**src/rtl/key_debouncer.sv**
```systemverilog
// Push-button conditioner: two-flop synchronizer, stable-time debounce FSM,
// and registered level/press/release strobes. Optional auto-repeat under KEY_REPEAT_EN.
module key_debouncer #(
  parameter int DEBOUNCE_CYCLES = 4,
  parameter int CNT_BITS        = 20,
  parameter int ACTIVE_LOW_KEY  = 1,
  parameter int REPEAT_DELAY    = 8,
  parameter int REPEAT_PERIOD   = 4
) (
  input  logic clk,
  input  logic rst,
  input  logic key_in,
  output logic key_level,
  output logic press_pulse,
  output logic release_pulse,
  output logic busy
);

  typedef enum logic [1:0] {
    RELEASED,
    PRESS_WAIT,
    PRESSED,
    RELEASE_WAIT
  } state_t;

  localparam logic                REL_PIN  = (ACTIVE_LOW_KEY != 0);
  localparam logic [CNT_BITS-1:0] CNT_LAST = CNT_BITS'(DEBOUNCE_CYCLES - 1);

  // Illegal configurations stop elaboration instead of building a broken filter.
  if (DEBOUNCE_CYCLES < 2 || DEBOUNCE_CYCLES > (2 ** CNT_BITS) - 1) begin : g_bad_debounce
    $error("key_debouncer: DEBOUNCE_CYCLES out of range");
  end
  if (REPEAT_PERIOD < 1 || REPEAT_PERIOD > REPEAT_DELAY) begin : g_bad_repeat
    $error("key_debouncer: REPEAT_PERIOD must be 1..REPEAT_DELAY");
  end

  logic                sync1_q, sync2_q;
  logic                p;
  state_t              state_q, state_d;
  logic [CNT_BITS-1:0] cnt_q, cnt_d;
  logic                press_evt_d, rel_evt_d;
  logic                press_strobe_d;
  logic                press_evt_q, rel_evt_q;
  logic                key_level_q, press_pulse_q, release_pulse_q, busy_q;

  // Stage 0: synchronizer, reset to the released pin level so p starts at 0
  always_ff @(posedge clk or posedge rst) begin
    if (rst) begin
      sync1_q <= REL_PIN;
      sync2_q <= REL_PIN;
    end else begin
      sync1_q <= key_in;
      sync2_q <= sync1_q;
    end
  end

  assign p = (ACTIVE_LOW_KEY != 0) ? ~sync2_q : sync2_q;

  always_comb begin
    state_d     = state_q;
    cnt_d       = cnt_q;
    press_evt_d = 1'b0;
    rel_evt_d   = 1'b0;
    case (state_q)
      RELEASED: begin
        if (p) begin
          state_d = PRESS_WAIT;
          cnt_d   = CNT_BITS'(1);
        end else begin
          cnt_d = '0;
        end
      end
      PRESS_WAIT: begin
        if (!p) begin
          state_d = RELEASED;
          cnt_d   = '0;
        end else if (cnt_q == CNT_LAST) begin
          state_d     = PRESSED;
          cnt_d       = '0;
          press_evt_d = 1'b1;
        end else begin
          cnt_d = cnt_q + CNT_BITS'(1);
        end
      end
      PRESSED: begin
        if (!p) begin
          state_d = RELEASE_WAIT;
          cnt_d   = CNT_BITS'(1);
        end else begin
          cnt_d = '0;
        end
      end
      RELEASE_WAIT: begin
        if (p) begin
          state_d = PRESSED;
          cnt_d   = '0;
        end else if (cnt_q == CNT_LAST) begin
          state_d   = RELEASED;
          cnt_d     = '0;
          rel_evt_d = 1'b1;
        end else begin
          cnt_d = cnt_q + CNT_BITS'(1);
        end
      end
      default: begin
        state_d = RELEASED;
        cnt_d   = '0;
      end
    endcase
  end

`ifdef KEY_REPEAT_EN
  localparam int               RPT_W      = $clog2(REPEAT_DELAY + 1);
  localparam logic [RPT_W-1:0] RPT_LAST   = RPT_W'(REPEAT_DELAY - 1);
  localparam logic [RPT_W-1:0] RPT_RELOAD = RPT_W'(REPEAT_DELAY - REPEAT_PERIOD);

  logic [RPT_W-1:0] rpt_q, rpt_d;
  logic             rpt_arm_q, rpt_arm_d;
  logic             rpt_fire;

  // Only a qualified press arms repeats; a release glitch back into PRESSED stays disarmed.
  always_comb begin
    rpt_d     = rpt_q;
    rpt_arm_d = rpt_arm_q;
    rpt_fire  = 1'b0;
    if (press_evt_d) begin
      rpt_d     = '0;
      rpt_arm_d = 1'b1;
    end else if (state_q == PRESSED && state_d == PRESSED) begin
      if (rpt_arm_q) begin
        if (rpt_q == RPT_LAST) begin
          rpt_fire = 1'b1;
          rpt_d    = RPT_RELOAD;
        end else begin
          rpt_d = rpt_q + RPT_W'(1);
        end
      end
    end else if (state_d != PRESSED) begin
      rpt_d     = '0;
      rpt_arm_d = 1'b0;
    end
  end

  always_ff @(posedge clk or posedge rst) begin
    if (rst) begin
      rpt_q     <= '0;
      rpt_arm_q <= 1'b0;
    end else begin
      rpt_q     <= rpt_d;
      rpt_arm_q <= rpt_arm_d;
    end
  end

  assign press_strobe_d = press_evt_d | rpt_fire;
`else
  assign press_strobe_d = press_evt_d;
`endif

  // Stage 1: FSM state, stable-time counter and strobe events
  always_ff @(posedge clk or posedge rst) begin
    if (rst) begin
      state_q     <= RELEASED;
      cnt_q       <= '0;
      press_evt_q <= 1'b0;
      rel_evt_q   <= 1'b0;
    end else begin
      state_q     <= state_d;
      cnt_q       <= cnt_d;
      press_evt_q <= press_strobe_d;
      rel_evt_q   <= rel_evt_d;
    end
  end

  // Stage 2: registered outputs decoded from the settled state
  always_ff @(posedge clk or posedge rst) begin
    if (rst) begin
      key_level_q     <= 1'b0;
      press_pulse_q   <= 1'b0;
      release_pulse_q <= 1'b0;
      busy_q          <= 1'b0;
    end else begin
      key_level_q     <= (state_q == PRESSED) || (state_q == RELEASE_WAIT);
      busy_q          <= (state_q == PRESS_WAIT) || (state_q == RELEASE_WAIT);
      press_pulse_q   <= press_evt_q;
      release_pulse_q <= rel_evt_q;
    end
  end

  assign key_level     = key_level_q;
  assign press_pulse   = press_pulse_q;
  assign release_pulse = release_pulse_q;
  assign busy          = busy_q;

endmodule

```
**config.mk**
```make
export PLATFORM = asap7
export DESIGN_NAME = key_debouncer
export DESIGN_NICKNAME = d
export VERILOG_FILES = /design/src/rtl/key_debouncer.sv
export SDC_FILE = /design/constraint.sdc
export NUM_CORES = 1
export LEC_CHECK = 0
export BUFFER_PORTS_ARGS = -buffer_cell BUFx3_ASAP7_75t_R
export CAP_MARGIN = 20
export CELL_PAD_IN_SITES_DETAIL_PLACEMENT = 1
export CELL_PAD_IN_SITES_GLOBAL_PLACEMENT = 1
export CORE_MARGIN = 0.75
export CORE_UTILIZATION = 45
export CORNER = BC
export DETAILED_ROUTE_END_ITERATION = 10
export PLACE_DENSITY_LB_ADDON = 0.08
export SLEW_MARGIN = 20
export SYNTH_ARGS = -nofsm -noshare
export SYNTH_HDL_FRONTEND = slang
export SYNTH_SLANG_ARGS = --single-unit
```
**constraint.sdc**
```tcl
# times in ps, capacitances in fF
create_clock -name clk -period 202 [get_ports clk]
set_input_delay 20.2 -clock clk [delete_from_list [all_inputs] [get_ports clk]]
set_output_delay 20.2 -clock clk [all_outputs]
set_load 2 [all_outputs]
```
Word level (Yosys, flattened, before mapping)
Index checks and enable logic that the tools add are counted.
{"block": "totals", "in_bits": 3, "output_inout_bits": 4, "ff_bits": 30}
{"block": "op_classes", "reduce_logical": 4, "mux": 18, "n_eq_ne": 8, "n_addsub": 1}
{"op": "$pmux 20 s4", "n": 1}
{"op": "$mux 20", "n": 3}
{"op": "$add 20x1->20 const B", "n": 1}
{"op": "$eq 20x2->1 const B", "n": 1}
{"op": "$mux 2", "n": 6}
{"op": "$pmux 2 s4", "n": 1}
{"op": "$mux 1", "n": 7}
{"op": "$ne 3x3->1 const B", "n": 2}
{"op": "$eq 2x2->1 const B", "n": 2}
{"op": "$ne 2x2->1 const B", "n": 2}
{"op": "$reduce_and 4->1", "n": 1}
{"op": "$eq 2x1->1 const B", "n": 1}
{"op": "$logic_not 2->1", "n": 1}
{"op": "$logic_or 1x1->1", "n": 2}

Depth between registers and ports, before layout
{"block": "logic_depth", "ltp_word": 4, "mapped_depth": 5}

Worst setup path before layout
OpenSTA, ideal clock, no wires.
{"block": "synth_path", "kind": "register to register", "startpoint": "register cnt_q[0]", "endpoint": "register cnt_q[10]", "required_ps": 187.5, "setup_ps": 14.5, "stages_incl_launch_ff": 6, "arrival_ps": 193.0, "path_slack_ps": -5.6, "cell_sequence": "DFFASRHQNx1 -> OR5x1 -> OR4x1 -> BUFx3 -> XOR2x2 -> AND2x4"}
{"block": "synth_between", "elab_chain_cells": 4, "elab_cells_between_ends": 6}
{"item": "from (decl)", "line": "40", "source": "logic [CNT_BITS-1:0] cnt_q, cnt_d;"}
{"item": "from (signal assigned)", "line": "168", "source": "cnt_q <= cnt_d;"}
{"item": "$add 20x1->20 / $eq 20x2->1 (equally long branches)"}
{"item": "$mux 20 (*)", "line": "77, 97"}
{"item": "$mux 20, on equally long branches", "line": "94, 74"}
{"item": "$pmux 20 s4 (*)", "line": "64", "source": "case (state_q)"}
{"item": "net cnt_d[10]", "line": "40"}
Mark *: on every way through the listed nets, which the timed path passes. The rest lies on a longest branch.
A chain may end at the register's enable or synchronous reset.

Worst setup path after layout
{"block": "layout_path", "startpoint": "register cnt_q[3]", "endpoint": "register cnt_q[11]"}
The elaborated chain is that of the path after synthesis.

==> flow_summary.toml <==
[min_path]
min_path_type = "input port to register"
min_path_cells = 3
holdPathEnd = "sync1_q"
hold_start = "key_in"

[clock_tree]
worstSkewPairLatency_ps = 36
path_clk_slew_ps = 20
clockBufferDepth = 2
cts-resized-gates = 0
clkSinkCount = 30
cts_tree = "built"
htree_levels = 2
cts_buffers = 5
clock-root-buffer = "BUFx2"

[yosys]
ys_seq_elements = 30
yosys.area_share.simple = 0.235
synth_warnings = 1
synth_comb_area_leader = "simple AND/OR/NAND/NOR gates"
ys.flop_type = "DFFASRHQNx1"
ys_types = 28
synth_adder_area_share = 0
syn_avg_cell_area_um2 = 0.174
synth_xor_area_frac = 0.0317
syn_area_um2 = 20.2
syn_inst = 116
synthArstFlopShare = 1.00
synth_seq_area_share = 0.562
synth_compound_area_frac = 0.128

[global_routing]
grt_overflow = 0
grt_pass1_vias = 1289
grt_max_degree = 21
grt_pass1_wl_um = 591
grt_use_total = 0.0713

[die]
die_area_um2 = 67.3
pin_count = 7
die_y_um = 8.20
die_w_um = 8.20
initial_core_util = 0.466
core_um2 = 43.4
placementRows = 24

[drt]
wire_per_inst_um = 1.58
vias = 1302
detail_route.wirelength_um = 358
post_drt_via_cell_ratio = 5.76
antenna_left = 0
firstDrtPassIters = 3
drtIter0Drc = 25
drc = 0

[job]
maxCapViolCount = 0

[layout]
area_growth_pct = 28.6
antenna_cells = 0
nets = 180
drive_gt1_frac = 0.343

[setup_path]
cp.required_ps = 235
cp.arrival_ps = 230
r2r_setup_slack_ps = 5
path_class = "register to register"
cp-end-kind = "register"
r2r-end = "cnt_q[11]"
r2r_start = "cnt_q[3]"
reg2regPathDepth = 5
path_max_fanout = 18
crit_path_start_kind = "register"

[outcome]
status = "finished clean"

[timing]
hold_viol = 0
fin_ws_ps = 4.84
fmax_ghz = 5.07
finalSetupViolCount = 0
max_slew.worst_pin.slew_ps = 120
maxSlewHeadroom = 0.625
post-route-min-period_ps = 197
clock_skew_ps = 2.80
holdWs_ps = 3.17
final.period_utilization = 0.976
drv_slew = 0

[placed_design]
dp_hpwl_um = 258
dp_slack_ps = 6.68
place.gp.congestion = 0.503
portBuffers = 6

[power_and_ir_drop]
p_leak_nw = 13.0
powerDensity_nw_per_um2 = 20000
ir_drop_mv = 3.89
## flip-flops by register name, summed over array words and instances (netlist names)
| name | cells |
|---|---|
| sync2_q | 1 |
| rel_evt_q | 1 |
| state_q | 2 |
| cnt_q | 20 |
| busy | 1 |
| release_pulse | 1 |
| sync1_q | 1 |
| press_pulse | 1 |
| key_level | 1 |
| press_evt_q | 1 |
## worst max-delay path, stage by stage (launching register included)
cell and delay (ps):
DFFASRHQNx1 51, AND4x1 25, AND5x2 35, AOI211x1 17
BUFx3 25, OA211x2 35
## routing by layer
layer	vias up	wire [um]	GRT usage	part of all wire
M1	505	-	-	-
M2	747	136	0.146	0.38
M3	40	198	0.153	0.55
M4	10	17	0.0240	0.047
M5	0	6	0.0233	0.017
M6	0	0	0	0
M7	-	0	0	0
## layout make-up
type,instances,area [um^2]
Inverter,12,0.525
Sequential cell,30,11.4
Tie cell,30,1.31
Clock buffer,8,0.889
Timing Repair Buffer,28,2.54
Tap cell,48,1.40
Fill cell,302,17.4
Multi-Input combinational cell,70,7.98
## cells in the final DEF (no fill, tap or decap), drive strengths merged
cell and count:
BUF 36, NAND2 5, OA21 1, AND5 4, NOR2 1, AO21 1
XOR2 4, INV 12, OR5 3, DFFASRHQN 30, OR4 3, OAI21 11
AND3 9, OR3 6, NAND3 1, AND4 4, OR2 5, OA211 8
AND2 3, TIEHI 30, AOI211 1
## worst max path at each step
stage              from         to  slack, ps  cells past startpoint
3_3_place_gp   cnt_q[3]  cnt_q[10]          9                      5
5_1_grt        cnt_q[3]  cnt_q[11]         -2                      5
2_1_floorplan  cnt_q[0]  cnt_q[10]         -3                      5
4_1_cts        cnt_q[3]  cnt_q[10]          3                      5
3_5_place_dp   cnt_q[3]  cnt_q[10]          7                      5
6_report       cnt_q[3]  cnt_q[11]          5                      5
## cells in the mapped netlist, types with 2 or more instances
library cell / instances / area [um^2]
AND2x4: 2 / 0.292
AND3x1: 8 / 0.700
AND4x1: 3 / 0.306
AND5x1: 2 / 0.233
AND5x2: 2 / 0.583
DFFASRHQNx1: 30 / 11.4
INVx1: 12 / 0.525
NAND2x1: 5 / 0.437
OA211x2: 8 / 0.933
OAI21x1: 11 / 1.28
OR2x2: 4 / 0.350
OR3x1: 6 / 0.525
OR4x1: 3 / 0.306
OR5x1: 3 / 0.350
XOR2x2: 4 / 0.642
## stage by stage
stage               total power, mW  TNS (ps)  std cells  area [um^2]  utilization
finish                        0.521         0        226         26.0        0.599
global route                  0.540     -3.38        226         26.0        0.599
CTS                           0.523         0        218         25.3        0.583
detailed placement            0.348         0        208         24.3        0.559
floorplan                     0.314     -4.77        145         21.5            -
global placement              0.345         0        208         24.3        0.559
## power by group
| part | total [mW] | leakage (nW) | switching, mW | internal [mW] |
|---|---|---|---|---|
| registers | 0.193 | 3.10 | 0.0155 | 0.177 |
| logic | 0.153 | 9.19 | 0.0866 | 0.0667 |
| clock network | 0.175 | 0.674 | 0.0751 | 0.0995 |
## repair_timing
action	in CTS	in global routing
setup buffers	0	8
hold buffers	2	0
setup endpoints to repair	0	9
hold endpoints to repair	1	0
## cell families after synthesis
group                     after synthesis
DFF                                    30
AOI/OAI and AO/OA                      22
other                                   1
buffers and inverters                  15
xor gates and xnor gates                4
and+or+nand+nor                        44
(Power assumes the default switching activity.)
